## config.mk

```make
export PLATFORM = ihp-sg13g2
export DESIGN_NAME = led_frame_composer
export DESIGN_NICKNAME = d
export VERILOG_FILES = /design/src/rtl/led_frame_composer.sv
export SDC_FILE = /design/constraint.sdc
export NUM_CORES = 1
export LEC_CHECK = 0
export ABC_AREA = 1
export BUFFER_PORTS_ARGS = -buffer_cell sg13g2_buf_2
export CAP_MARGIN = 20
export CORE_MARGIN = 18
export CORE_UTILIZATION = 44
export CTS_BUF_LIST = sg13g2_buf_16
export DETAILED_ROUTE_END_ITERATION = 16
export PLACE_DENSITY_LB_ADDON = 0.3
export SLEW_MARGIN = 20
export SYNTH_ARGS = -nofsm -noshare
export SYNTH_HDL_FRONTEND = slang
export SYNTH_SLANG_ARGS = --single-unit
export TNS_END_PERCENT = 30
```

## constraint.sdc

```tcl
create_clock -name clk -period 1.7 [get_ports clk]
set_clock_uncertainty 0.05 [all_clocks]
set_input_delay 0.255 -clock clk [delete_from_list [all_inputs] [get_ports clk]]
set_output_delay 0.255 -clock clk [all_outputs]
set_load 0.1 [all_outputs]
```

## src/rtl/led_frame_composer.sv

```systemverilog
// led_frame_composer
//   Takes a snapshot of the game state when frame_start is seen in IDLE.
//   Then streams one 24-bit {G,R,B} colour word per LED, index 0 up to
//   MAX_POS-1, over a valid/ready handshake to the strip serializer.
//   Every frame is built from its own snapshot, so game-state changes made
//   while the frame streams do not show until the next frame.
//
// Optional feature (compile-time macro COLOR_BLEND_EN):
//   defined   - on the game screen, players that share an LED are OR-blended.
//   undefined - on the game screen, one colour is shown, by priority
//               red > blue > green > yellow.
//
// Ports:
//   clk, reset            system clock, synchronous active-high reset
//   frame_start           one-cycle request for a new frame (used only in IDLE)
//   current_screen        0 menu, 1 game, 2 end, 3 blank
//   *_cur_pos             player positions (PW bits each)
//   *_ready_to_play       menu ready flags
//   countdown             menu countdown value
//   pixel_ready           serializer accepts the current pixel
//   pixel_valid           pixel_data / pixel_index are valid
//   pixel_data            registered {G,R,B} colour word
//   pixel_index           LED index of the current pixel
//   pixel_last            high with pixel_valid on index MAX_POS-1
//   frame_busy            high while streaming and during the done cycle
//   frame_done            one-cycle pulse after the last pixel is accepted
module led_frame_composer #(
  parameter int         MAX_POS    = 16,
  parameter logic [7:0] BRIGHTNESS = 8'h20,
  localparam int        PW         = $clog2(MAX_POS)
) (
  input  logic          clk,
  input  logic          reset,
  input  logic          frame_start,
  input  logic [1:0]    current_screen,
  input  logic [PW-1:0] red_cur_pos,
  input  logic [PW-1:0] blue_cur_pos,
  input  logic [PW-1:0] green_cur_pos,
  input  logic [PW-1:0] yellow_cur_pos,
  input  logic          red_ready_to_play,
  input  logic          blue_ready_to_play,
  input  logic          green_ready_to_play,
  input  logic          yellow_ready_to_play,
  input  logic [2:0]    countdown,
  input  logic          pixel_ready,
  output logic          pixel_valid,
  output logic [23:0]   pixel_data,
  output logic [PW-1:0] pixel_index,
  output logic          pixel_last,
  output logic          frame_busy,
  output logic          frame_done
);

  localparam logic [23:0]   COL_RED    = {8'h00, BRIGHTNESS, 8'h00};
  localparam logic [23:0]   COL_BLUE   = {16'h0000, BRIGHTNESS};
  localparam logic [23:0]   COL_GREEN  = {BRIGHTNESS, 16'h0000};
  localparam logic [23:0]   COL_YELLOW = {BRIGHTNESS, BRIGHTNESS, 8'h00};
  localparam logic [23:0]   COL_WHITE  = {BRIGHTNESS, BRIGHTNESS, BRIGHTNESS};
  localparam logic [PW-1:0] LAST_IDX   = PW'(MAX_POS - 1);
  localparam logic [31:0]   MAX_POS_U  = 32'(MAX_POS);

  typedef enum logic [1:0] {IDLE, STREAM, DONE} state_t;
  state_t state, state_next;

  logic [1:0]    snap_screen;
  logic [PW-1:0] snap_red, snap_blue, snap_green, snap_yellow;
  logic [3:0]    snap_ready;
  logic [2:0]    snap_countdown;

  logic          capture, accept, is_last;
  logic [PW-1:0] idx_next;

  // Colour of LED idx for a given set of state values; rdy is {y,g,b,r}.
  function automatic logic [23:0] pixel_color(
    input logic [PW-1:0] idx,
    input logic [1:0]    scr,
    input logic [PW-1:0] pr, pb, pg, py,
    input logic [3:0]    rdy,
    input logic [2:0]    cd
  );
    logic [23:0] c;
    c = '0;
    case (scr)
      2'd0: begin
        if      (idx == PW'(0) && rdy[0]) c = COL_RED;
        else if (idx == PW'(1) && rdy[1]) c = COL_BLUE;
        else if (idx == PW'(2) && rdy[2]) c = COL_GREEN;
        else if (idx == PW'(3) && rdy[3]) c = COL_YELLOW;
        // i >= MAX_POS - c, rewritten as i + c >= MAX_POS so nothing underflows.
        // The countdown bar wins if it reaches down into the ready LEDs.
        if (cd != 3'd0 && (32'(idx) + 32'(cd) >= MAX_POS_U)) c = COL_WHITE;
      end
      2'd1: begin
`ifdef COLOR_BLEND_EN
        if (idx == pr) c = c | COL_RED;
        if (idx == pb) c = c | COL_BLUE;
        if (idx == pg) c = c | COL_GREEN;
        if (idx == py) c = c | COL_YELLOW;
`else
        if      (idx == pr) c = COL_RED;
        else if (idx == pb) c = COL_BLUE;
        else if (idx == pg) c = COL_GREEN;
        else if (idx == py) c = COL_YELLOW;
`endif
      end
      2'd2: begin
        if      (pr == LAST_IDX) c = COL_RED;
        else if (pb == LAST_IDX) c = COL_BLUE;
        else if (pg == LAST_IDX) c = COL_GREEN;
        else if (py == LAST_IDX) c = COL_YELLOW;
      end
      default: c = '0;
    endcase
    return c;
  endfunction

  always_ff @(posedge clk) begin
    if (reset) state <= IDLE;
    else       state <= state_next;
  end

  always_comb begin
    state_next  = state;
    pixel_valid = 1'b0;
    frame_busy  = 1'b0;
    frame_done  = 1'b0;
    is_last     = (pixel_index == LAST_IDX);
    idx_next    = pixel_index + 1'b1;
    capture     = 1'b0;
    case (state)
      IDLE: begin
        capture = frame_start;
        if (frame_start) state_next = STREAM;
      end
      STREAM: begin
        pixel_valid = 1'b1;
        frame_busy  = 1'b1;
        if (pixel_ready && is_last) state_next = DONE;
      end
      DONE: begin
        frame_busy = 1'b1;
        frame_done = 1'b1;
        state_next = IDLE;
      end
      default: state_next = IDLE;
    endcase
    accept     = pixel_valid && pixel_ready;
    pixel_last = pixel_valid && is_last;
  end

  // Pixel 0 is computed straight from the live inputs while they are being
  // captured, so it is ready in the first STREAM cycle. Each accepted pixel
  // preloads the next colour from the snapshot.
  always_ff @(posedge clk) begin
    if (reset) begin
      snap_screen    <= '0;
      snap_red       <= '0;
      snap_blue      <= '0;
      snap_green     <= '0;
      snap_yellow    <= '0;
      snap_ready     <= '0;
      snap_countdown <= '0;
      pixel_index    <= '0;
      pixel_data     <= '0;
    end else if (capture) begin
      snap_screen    <= current_screen;
      snap_red       <= red_cur_pos;
      snap_blue      <= blue_cur_pos;
      snap_green     <= green_cur_pos;
      snap_yellow    <= yellow_cur_pos;
      snap_ready     <= {yellow_ready_to_play, green_ready_to_play,
                         blue_ready_to_play, red_ready_to_play};
      snap_countdown <= countdown;
      pixel_index    <= '0;
      pixel_data     <= pixel_color('0, current_screen, red_cur_pos, blue_cur_pos,
                                    green_cur_pos, yellow_cur_pos,
                                    {yellow_ready_to_play, green_ready_to_play,
                                     blue_ready_to_play, red_ready_to_play},
                                    countdown);
    end else if (accept) begin
      if (is_last) begin
        pixel_index <= '0;
        pixel_data  <= '0;
      end else begin
        pixel_index <= idx_next;
        pixel_data  <= pixel_color(idx_next, snap_screen, snap_red, snap_blue,
                                   snap_green, snap_yellow, snap_ready,
                                   snap_countdown);
      end
    end
  end

endmodule

```

==> results of run 1 <==
## area by class of cell
| cell class | count | area (sq um) | share of cell area, % |
|---|---|---|---|
| inverter | 41 | 226.8 | 4.493 |
| clock inverter | 6 | 32.66 | 0.6470 |
| clock buffer | 9 | 408.2 | 8.088 |
| tie | 55 | 399.2 | 7.908 |
| multi-input combinational | 196 | 1842 | 36.48 |
| timing repair buffer | 55 | 473.6 | 9.382 |
| sequential | 34 | 1666 | 33.00 |
## metal layers
metal	up-vias	GRT usage, %
Metal1	1147	-
Metal2	906	17.56
Metal3	44	10.96
Metal4	0	0.4932
Metal5	-	0
## worst min-delay path, cell delays in order
cell and delay (ns):
buf_2 0.06, inv_1 0.03, a21oi_1 0.04
## state kept, by name, summed over array words and instances, names as in the netlist
register and cells:
snap_yellow 4, pixel_index 4, snap_screen 2, snap_blue 4, pixel_data 3, snap_ready 4
state 2, snap_green 4, snap_countdown 3, snap_red 4
## path summary, 6_finish.rpt
path,end,slack (ns),from
min,snap_ready[1]$_SDFFE_PP0P_,0.21,blue_ready_to_play
max,pixel_data[13]$_SDFFE_PP0P_,0.20,pixel_index[0]$_SDFFE_PP0P_
min reg2reg,snap_ready[2]$_SDFFE_PP0P_,0.25,snap_ready[2]$_SDFFE_PP0P_
max reg2reg,pixel_data[13]$_SDFFE_PP0P_,0.20,pixel_index[0]$_SDFFE_PP0P_
## kinds of logic after synthesis
group,after synthesis,synth area share [%]
DFF,34,41.30
xor gates and xnor gates,8,2.879
other,2,0.3599
buffers and inverters,71,12.78
AOI/OAI and AO/OA,83,19.21
and+or+nand+nor,105,23.48
## timing repair
action	in CTS	in global routing
setup buffers	0	0
endpoints found under the setup margin	0	3
hold buffers	0	0
gates resized for setup	0	1
## report_power, final
| part | switching (mW) | total, mW | internal, mW |
|---|---|---|---|
| Sequential | 0.0297 | 1.18 | 1.15 |
| Clock | 0.294 | 1.07 | 0.778 |
| Combinational | 0.251 | 0.332 | 0.0809 |
## cell usage after synthesis, drive strengths merged, types with 3 or more instances
master,number
xnor2,3
nor3,5
xor2,5
nand2,38
nor2,13
nand4,8
buf,30
inv,41
a21oi,44
dfrbpq,34
nand2b,9
o21ai,36
nand3,20
nor4,3
a22oi,3
## stage by stage
step | hold WS [ns] | setup slack [ns] | instances
3_3_place_gp | 0.2484 | 0.1210 | 381
6_report | 0.2093 | 0.1977 | 396
5_1_grt | 0.1972 | 0.03917 | 396
2_1_floorplan | 0.2192 | 0.05048 | 356
3_5_place_dp | 0.2516 | 0.1217 | 381
4_1_cts | 0.1949 | 0.1087 | 396
==> impl_results.md, run 1 <==
- CTS root buffer: buf_16
- Die height: approximately 130 um
- Hold crit path type: primary input to register
- Routed via count: ~2.1k
- Pwr Total: about 2.6 mW
- Reg clk slew, reported paths: 0.02 ns
- P per Cell Area: between 500 and 600 nW/um^2
- CTS tree: done
- DRT antenna net count: 0
- #FFs+latches synth: 34
- Post-route cell area: 5048 sq um
- Total CTS buffers: 9
- Mapped cell area: approximately 4000 sq um
- Slew Limit Fails: 0
- Highest clock rate: about 670 MHz
- Warnings from Yosys: 1
- Final setup TNS: 0 ns
- Top routing layer used: Metal4
- Slowest stage delay, CP: 0.20 ns
- Routed Wire Length: 8435 um
- Slew @ Worst Pin: around 0.27 ns
- Port Buffers: 39
- Gr usage total: ~7%
- WP depth: 14
- Most area-consuming cells after synthesis: dfrbpq_1 (41%), a21oi_1 (9.2%), o21ai_1 (8.1%), nand2_1 (5.4%), inv_1 (5.3%)
- Share of layout cells above drive strength 1: 17.17%
- Placer Congestion: ~0.53
- Initial antenna violation count: 0
- CTS Sinks: 34
- Fill count: 541
- Total of max-cap violations: 0
- Worst-skew pair later-pin latency: 0.16 ns
- Status: finished clean
- Yosys top cell area share: a little over 40%
- Post-route minimum period: 1.502 ns
- Final hold viol count: 0
- Metal4 routed WL: roughly 300 um
- Cells along the critical path: buf_2, inv_2, nand2_2, nand2_2, nand2_1, a21oi_1, nand2_2, nor2_1, nand3_1, nand2_1, nand2_1, nand2_1, nand2_2, a21oi_2
- Syn Area/Cell: ~13 sq um
- Vias in the first global route: around 2.2k
- Kind of cell adding the most delay to the critical path: simple AND/OR/NAND/NOR gates
- Tapcells: 0
- WL Metal3: roughly 3600 um
- Final setup violation count: 0
- Metal2 WL: 4489 um
- Clock Tree Buf Depth: 2
- Max-fanout violation count: 0
- Floorplan row count: 25
- # DRC: 0
- Critical path's slowest cell: dfrbpq_1
- Synth Instances: ~300
- Sum of buffers and inverters on the critical path: 2
- Crit path capture type: register
- I/O pin cnt: 61
- Primary FF master, synth: dfrbpq_1
- Min-Delay Path Depth: 3
- Overflow after GRT: 0
- Critical path arrival: roughly 1.5 ns
- Starting DRT DRC Count: between 100 and 150
- RSZ-0062 raised after global routing: no
- Commonest non-fill, non-tap cell in the layout: inv_1
- Worst R2R Path Depth: 14
- Via/cell ratio: 5.295
- Starting Density: roughly 45%
- Synth area leader: dfrbpq_1
- Fin nets: roughly 420
- Core Region: about 9000 sq um
- Largest net degree at the start of global routing: 9
- Register area share after synthesis: 41.30%
- CTS H-tree depth: 3
- Most frequent cells in the layout: inv_1 (45), a21oi_1 (41), buf_2 (41)
- DR WL/cell: 21.30 um
- CP required: 1.69 ns
- Crit path max fanout: 7
- Area post-placement: around 4600 sq um
- Normalized max-slew margin: 89.05%
- Final period util: between 80% and 90%
- Worst setup SP type: register
- Drt first pass iters: 4
- Die area: between 15,000 and 20,000 sq um
- Kind of critical path: register to register
- First-pass GRT wire length: between 10,000 and 15,000 um
- Die width: approximately 130 um
- Peak supply drop: between 0.005 and 0.006 V
- Detailed Place HPWL: roughly 6900 um
- Diode count: 0
- Area Overhead vs Synth: 25.15%
- Post-synth cell types: 29
- Leakage power: ~270 nW
- Core Util, Final: 56.20%
Power figures use the tool's default switching activity.
==> inputs of run 2 (changes only) <==
Settings changed: CORE_UTILIZATION 44 to 55.
==> run 2 against run 1 <==
Net effect:
- routed wire length is 0.18% higher
- register-to-register slack improved by 0.02 ns
- utilization increased by 15 points
- die area down 15%
- clock-buffer cell count is the same
- sequential cell count unchanged
- via count is 3.1% higher
- worst hold slack gained 0.0015 ns
- worst setup slack better by 0.025 ns
- clock power barely moved
- sequential share of layout area increased by 0.11 points
- critical endpoint unchanged
- highest routed layer is now Metal5
==> impl_results.md, run 2 (synthesis gave the netlist of run 1 again) <==
- CTS Sinks: 34 (unchanged)
- Hold crit path type: primary input to register (unchanged)
- Highest clock rate: 676.8 MHz (was 665.7 MHz)
- Diode count: 0 (unchanged)
- R2R Path End: pixel_data[13]$_SDFFE_PP0P_ (unchanged)
- Slew @ Worst Pin: 0.2450 ns (was 0.2746 ns)
- Post-route cell area: 5031 sq um (was 5048 sq um)
- Tapcells: 0 (unchanged)
- Switching pwr: 571.9 uW (was 574.4 uW)
- CTS H-tree depth: 3 (unchanged)
- # DRC: 0 (unchanged)
- Routed via count: 2,163 (was 2,097)
- Fin nets: 418 (was 421)
- DRT antenna net count: 0 (unchanged)
- Worst R2R Path Depth: 14 (unchanged)
- Reg clk slew, reported paths: 0.02 ns (about the same)
- P_int: 2.008 mW (was 2.009 mW)
- Critical path arrival: 1.47 ns (was 1.49 ns)
- Drt first pass iters: 4 (unchanged)
- Overflow after GRT: 0 (unchanged)
- Worst setup SP type: register (unchanged)
- Slowest stage delay, CP: 0.22 ns (was 0.20 ns)
- First-pass GRT wire length: 13,070 um (was 13,420 um)
- CP required: 1.69 ns (about the same)
- Crit path capture type: register (unchanged)
- DR WL/cell: 21.50 um (was 21.30 um)
- Share of layout cells above drive strength 1: 17.30% (was 17.17%)
- Die area: 14,800 sq um (was 17,360 sq um)
- Cell mode on critical path: nand2_1
- Peak supply drop: 0.005114 V (was 0.005366 V)
- Kind of cell adding the most delay to the critical path: simple AND/OR/NAND/NOR gates (unchanged)
- Commonest non-fill, non-tap cell in the layout: inv_1 (unchanged)
- Final hold slack: 0.2108 ns (was 0.2093 ns)
- Starting Density: 57.09% (was 44.91%)
- Post-route minimum period: 1.478 ns (was 1.502 ns)
- Worst-skew pair later-pin latency: 0.16 ns (about the same)
- Vias in the first global route: 2,117 (was 2,218)
- Cells along the critical path: buf_2, inv_2, nand2_2, nand2_2, nand2_1, nand3_1, nor2_1, nand2_1, nand3_1, nand2_1, nand2_1, nand2_1, nand2_2, a21oi_2 (was buf_2, inv_2, nand2_2, nand2_2, nand2_1, a21oi_1, nand2_2, nor2_1, nand3_1, nand2_1, nand2_1, nand2_1, nand2_2, a21oi_2)
- Critical path's slowest cell: dfrbpq_1 (unchanged)
- Final setup violation count: 0 (unchanged)
- Initial antenna violation count: 0 (unchanged)
- Seq pwr share: 45.8% (was 45.7%)
- Reg2reg start: pixel_index[0]$_SDFFE_PP0P_ (unchanged)
- Hold EP: snap_countdown[1]$_SDFFE_PP0P_ (was snap_ready[1]$_SDFFE_PP0P_)
- Die width: 121.6 um (was 131.7 um)
- Core Region: 7065 sq um (was 8981 sq um)
- Fill count: 374 (was 541)
- Starting DRT DRC Count: 196 (was 126)
- Min-delay src: countdown[1] (was blue_ready_to_play)
- Total of max-cap violations: 0 (unchanged)
- Normalized max-slew margin: 90.23% (was 89.05%)
- Postcts setup bufs: 0 (unchanged)
- I/O pin cnt: 61 (unchanged)
- Port Buffers: 39 (unchanged)
- Min-Delay Path Depth: 3 (unchanged)
- Multi-input logic area: 1842 sq um (unchanged)
- Core Util, Final: 71.21% (was 56.20%)
- Clock Tree Buf Depth: 2 (unchanged)
- CTS root buffer: buf_16 (unchanged)
- P per Cell Area: 512.9 nW/um^2 (was 511.9 nW/um^2)
- Area Overhead vs Synth: 24.74% (was 25.15%)
- CTS tree: done (unchanged)
- Most frequent cells in the layout: inv_1 (45), a21oi_1 (41), buf_2 (40) (was inv_1 (45), a21oi_1 (41), buf_2 (41))
- R2R Setup Slk: 0.22 ns (was 0.20 ns)
- Final hold viol count: 0 (unchanged)
- Max-fanout violation count: 0 (unchanged)
- Kind of critical path: register to register (unchanged)
- Comb power frac: 12.8% (about the same)
- Routed Wire Length: 8450 um (was 8435 um)
- Crit path from: pixel_index[0]$_SDFFE_PP0P_ (unchanged)
- RSZ-0062 raised after global routing: no (unchanged)
- Pwr Total: 2.581 mW (was 2.584 mW)
- Clk pwr share: 41.4% (was 41.5%)
- Detailed Place HPWL: 6838 um (was 6922 um)
- Gr usage total: 8.279% (was 7.023%)
- Final setup TNS: 0 ns (unchanged)
- Sum of buffers and inverters on the critical path: 2 (unchanged)
- Crit path max fanout: 7 (unchanged)
- Floorplan row count: 22 (was 25)
- Register area: 1666 sq um (unchanged)
- Area post-placement: 4589 sq um (was 4605 sq um)
- Leakage power: 150.1 nW (was 266.6 nW)
- Switching share of power: 22.16% (was 22.23%)
- Die height: 121.6 um (was 131.7 um)
- Total CTS buffers: 9 (unchanged)
- Largest net degree at the start of global routing: 9 (unchanged)
- Placer Congestion: 0.5182 (was 0.5299)
- Status: finished clean (unchanged)
- Final period util: 86.92% (was 88.37%)
- Slew Limit Fails: 0 (unchanged)
- Via/cell ratio: 5.504 (was 5.295)
run 2: worst max-delay path by stage:
stage	endpoint	depth (start not counted)
floorplan	pixel_data[13]$_SDFFE_PP0P_	12
global placement	pixel_data[13]$_SDFFE_PP0P_	14
detailed placement	pixel_data[13]$_SDFFE_PP0P_	14
CTS	pixel_data[21]$_SDFFE_PP0P_	13
global route	pixel_data[21]$_SDFFE_PP0P_	13
finish	pixel_data[13]$_SDFFE_PP0P_	14
run 2: area by class of cell:
class                      instances  share of cell area (%)
clock buffer                       9                   8.114
clock inverter                     6                  0.6491
inverter                          41                   4.508
multi-input combinational        196                   36.60
sequential                        34                   33.10
tie                               55                   7.934
timing repair buffer              52                   9.088
run 2: worst reg2reg max path: stages (launching register included):
cell      delay, ns
dfrbpq_1       0.22
buf_2          0.16
inv_2          0.09
nand2_2        0.08
nand2_2        0.12
nand2_1        0.06
nand3_1        0.08
nor2_1         0.09
nand2_1        0.11
nand3_1        0.07
nand2_1        0.05
nand2_1        0.04
nand2_1        0.06
nand2_2        0.04
a21oi_2        0.05
run 2: what timing repair did:
action,CTS,global route
endpoints found under the setup margin,0,3
hold buffers,0,0
resized for setup,0,1
run 2: stage by stage:
stage          setup slack (ns)  instances
3_3_place_gp             0.1944        378
6_report                 0.2224        393
5_1_grt                 0.02969        393
2_1_floorplan           0.05048        356
3_5_place_dp             0.1698        378
4_1_cts                  0.1562        393
run 2: metal layers:
metal	wire length (um)	global-route usage (%)	share of wire [%]	vias up
Metal5	7	0	0.083	-
Metal4	543	0.1296	6.4	2
Metal3	3557	12.36	42	78
Metal2	4340	21.74	51	943
Metal1	-	-	-	1140
run 2: power by group through the flow:
stage | clock [mW] | sequential (mW) | combinational (mW)
final | 1.07 | 1.18 | 0.331
after global routing | 1.12 | 1.19 | 0.361
after CTS | 1.08 | 1.18 | 0.326
after detailed placement | 0 | 1.19 | 0.323
after global placement | 0 | 1.19 | 0.318
after floorplan | 0 | 1.20 | 0.253
==> inputs of run 3 (changes only) <==
Settings changed: CTS_BUF_LIST sg13g2_buf_16 to default.
==> run 3 against run 2 <==
Net effect:
- routed wire length decreased by 2.4%
- combinational power about the same
- sequential share of layout area increased by 1.9 points
- fmax down 0.85%
- sequential power hardly changed
- critical path depth did not move
- global-route usage is 0.35 points lower
- clock-buffer cell count is the same
- design area down 5.5%
- non-clock buffer count unchanged
- sequential cell count stayed put
- die area stayed put
==> impl_results.md, run 3 (synthesis gave the netlist of run 1 again) <==
- Status: finished clean (unchanged)
- Starting Density: 57.09% (unchanged)
- Routed Wire Length: 8244 um (was 8450 um)
- Peak supply drop: 0.004983 V (was 0.005114 V)
- Critical path arrival: 1.55 ns (was 1.47 ns)
- CTS root buffer: buf_4 (was buf_16)
- Core Region: 7065 sq um (unchanged)
- Routed via count: 2,167 (was 2,163)
- Floorplan row count: 22 (unchanged)
- Port Buffers: 39 (unchanged)
- Tapcells: 0 (unchanged)
- Die area: 14,800 sq um (unchanged)
- Non-filler cells, final: 393 (unchanged)
- CTS tree: done (unchanged)
- Detailed Place HPWL: 6838 um (unchanged)
- Kind of critical path: register to register (unchanged)
- Slew Limit Fails: 0 (unchanged)
- Leakage power: 158.5 nW (was 150.1 nW)
- CP required: 1.76 ns (was 1.69 ns)
- P per Cell Area: 401.1 nW/um^2 (was 512.9 nW/um^2)
- Gr usage total: 7.925% (was 8.279%)
- Post-route minimum period: 1.490 ns (was 1.478 ns)
- Hold crit path type: primary input to register (unchanged)
- Final hold viol count: 0 (unchanged)
- Reg2reg start: pixel_index[0]$_SDFFE_PP0P_ (unchanged)
- Final hold slack: 0.1422 ns (was 0.2108 ns)
- Total CTS buffers: 9 (unchanged)
- Post-CTS Hold Fix Bufs: 0 (unchanged)
- Crit path capture type: register (unchanged)
- Post-CTS resize count: 0 (unchanged)
- CTS H-tree depth: 3 (unchanged)
- Area Overhead vs Synth: 17.86% (was 24.74%)
- Overflow after GRT: 0 (unchanged)
- Seq pwr share: 61.7% (was 45.8%)
- Initial antenna violation count: 0 (unchanged)
- # DRC: 0 (unchanged)
- RSZ-0062 raised after global routing: no (unchanged)
- Slew @ Worst Pin: 0.2470 ns (was 0.2450 ns)
- Area post-placement: 4589 sq um (unchanged)
- Highest clock rate: 671.0 MHz (was 676.8 MHz)
- Switching pwr: 476.5 uW (was 571.9 uW)
- DR WL/cell: 20.98 um (was 21.50 um)
- Most frequent cells in the layout: inv_1 (45), a21oi_1 (41), buf_2 (40) (unchanged)
- Clock Tree Buf Depth: 2 (unchanged)
- Placer Congestion: 0.5182 (unchanged)
- Normalized max-slew margin: 90.15% (was 90.23%)
- Reg clk slew, reported paths: 0.04 ns (was 0.02 ns)
- CTS Sinks: 34 (unchanged)
- DRT antenna net count: 0 (unchanged)
- First-pass GRT wire length: 12,720 um (was 13,070 um)
- I/O pin cnt: 61 (unchanged)
- Via/cell ratio: 5.514 (was 5.504)
- Clk pwr share: 21.0% (was 41.4%)
- Comb power frac: 17.3% (was 12.8%)
- Starting DRT DRC Count: 109 (was 196)
- Placed cells: 378 (unchanged)
- Worst-skew pair later-pin latency: 0.22 ns (was 0.16 ns)
- Commonest non-fill, non-tap cell in the layout: inv_1 (unchanged)
- Worst setup SP type: register (unchanged)
- Drt first pass iters: 4 (unchanged)
- Switching share of power: 24.99% (was 22.16%)
- Crit path from: pixel_index[0]$_SDFFE_PP0P_ (unchanged)
- Final period util: 87.66% (was 86.92%)
- Final setup violation count: 0 (unchanged)
- Crit path max fanout: 7 (unchanged)
- Final setup TNS: 0 ns (unchanged)
- Die width: 121.6 um (unchanged)
- Die height: 121.6 um (unchanged)
- Core Util, Final: 67.28% (was 71.21%)
- Post-route cell area: 4754 sq um (was 5031 sq um)
- Postcts setup bufs: 0 (unchanged)
- Min-delay src: countdown[1] (unchanged)
- Fin nets: 418 (unchanged)
- P_int: 1.430 mW (was 2.008 mW)
- Max-fanout violation count: 0 (unchanged)
- Total of max-cap violations: 0 (unchanged)
- Diode count: 0 (unchanged)
- Largest net degree at the start of global routing: 9 (unchanged)
- Share of layout cells above drive strength 1: 17.30% (unchanged)
- Vias in the first global route: 2,117 (unchanged)
[run 3: cell types whose count changed in the layout (fill, tap and decap cells not counted)]
cell,previous run,this run
buf_4,1,10
buf_16,9,0
[run 3: critical path, cell delays in order (launching register included)]
cell and delay (ns):
dfrbpq_1 0.23, buf_2 0.16, inv_2 0.09, nand2_2 0.08, nand2_2 0.13, nand2_1 0.06, nand3_1 0.07, nor2_1 0.08
nand2_1 0.10, nand3_1 0.07, nand2_1 0.05, nand2_1 0.04, nand2_1 0.06, nand2_2 0.04, a21oi_2 0.05
[run 3: worst paths after layout]
path,end,slack [ns],cells past startpoint
setup / recovery,pixel_data[13]$_SDFFE_PP0P_,0.21,14
hold / removal,snap_countdown[1]$_SDFFE_PP0P_,0.14,3
setup reg to reg,pixel_data[13]$_SDFFE_PP0P_,0.21,14
hold reg to reg,snap_ready[3]$_SDFFE_PP0P_,0.25,2
[run 3: through the flow]
stage / power, mW / worst slack (ns)
6_report: 1.907 / 0.2097
4_1_cts: 1.912 / 0.1623
3_3_place_gp: 1.504 / 0.1944
2_1_floorplan: 1.449 / 0.05048
3_5_place_dp: 1.512 / 0.1698
5_1_grt: 1.986 / 0.05063
[run 3: final cells by class]
| cell class | instances | area, sq um |
|---|---|---|
| Tie cell | 55 | 399.2 |
| Fill cell | 393 | 2312 |
| Timing Repair Buffer | 52 | 457.2 |
| Clock buffer | 9 | 130.6 |
| Multi-Input combinational cell | 196 | 1842 |
| Clock inverter | 6 | 32.66 |
| Sequential cell | 34 | 1666 |
| Inverter | 41 | 226.8 |
[run 3: power groups by stage]
stage	logic [mW]	registers [mW]	clock network, mW
after floorplan	0.253	1.20	0
after global placement	0.318	1.19	0
after detailed placement	0.323	1.19	0
after CTS	0.324	1.18	0.411
after global routing	0.359	1.18	0.447
final	0.330	1.18	0.400
[run 3: layer usage]
layer / GRT usage [%] / part of all wire (%) / vias up / wire length, um
Metal1: - / - / 1136 / -
Metal2: 20.02 / 53 / 966 / 4367
Metal4: 0 / 3.6 / 0 / 299
Metal3: 12.53 / 43 / 65 / 3577
Metal5: 0 / 0 / - / 0
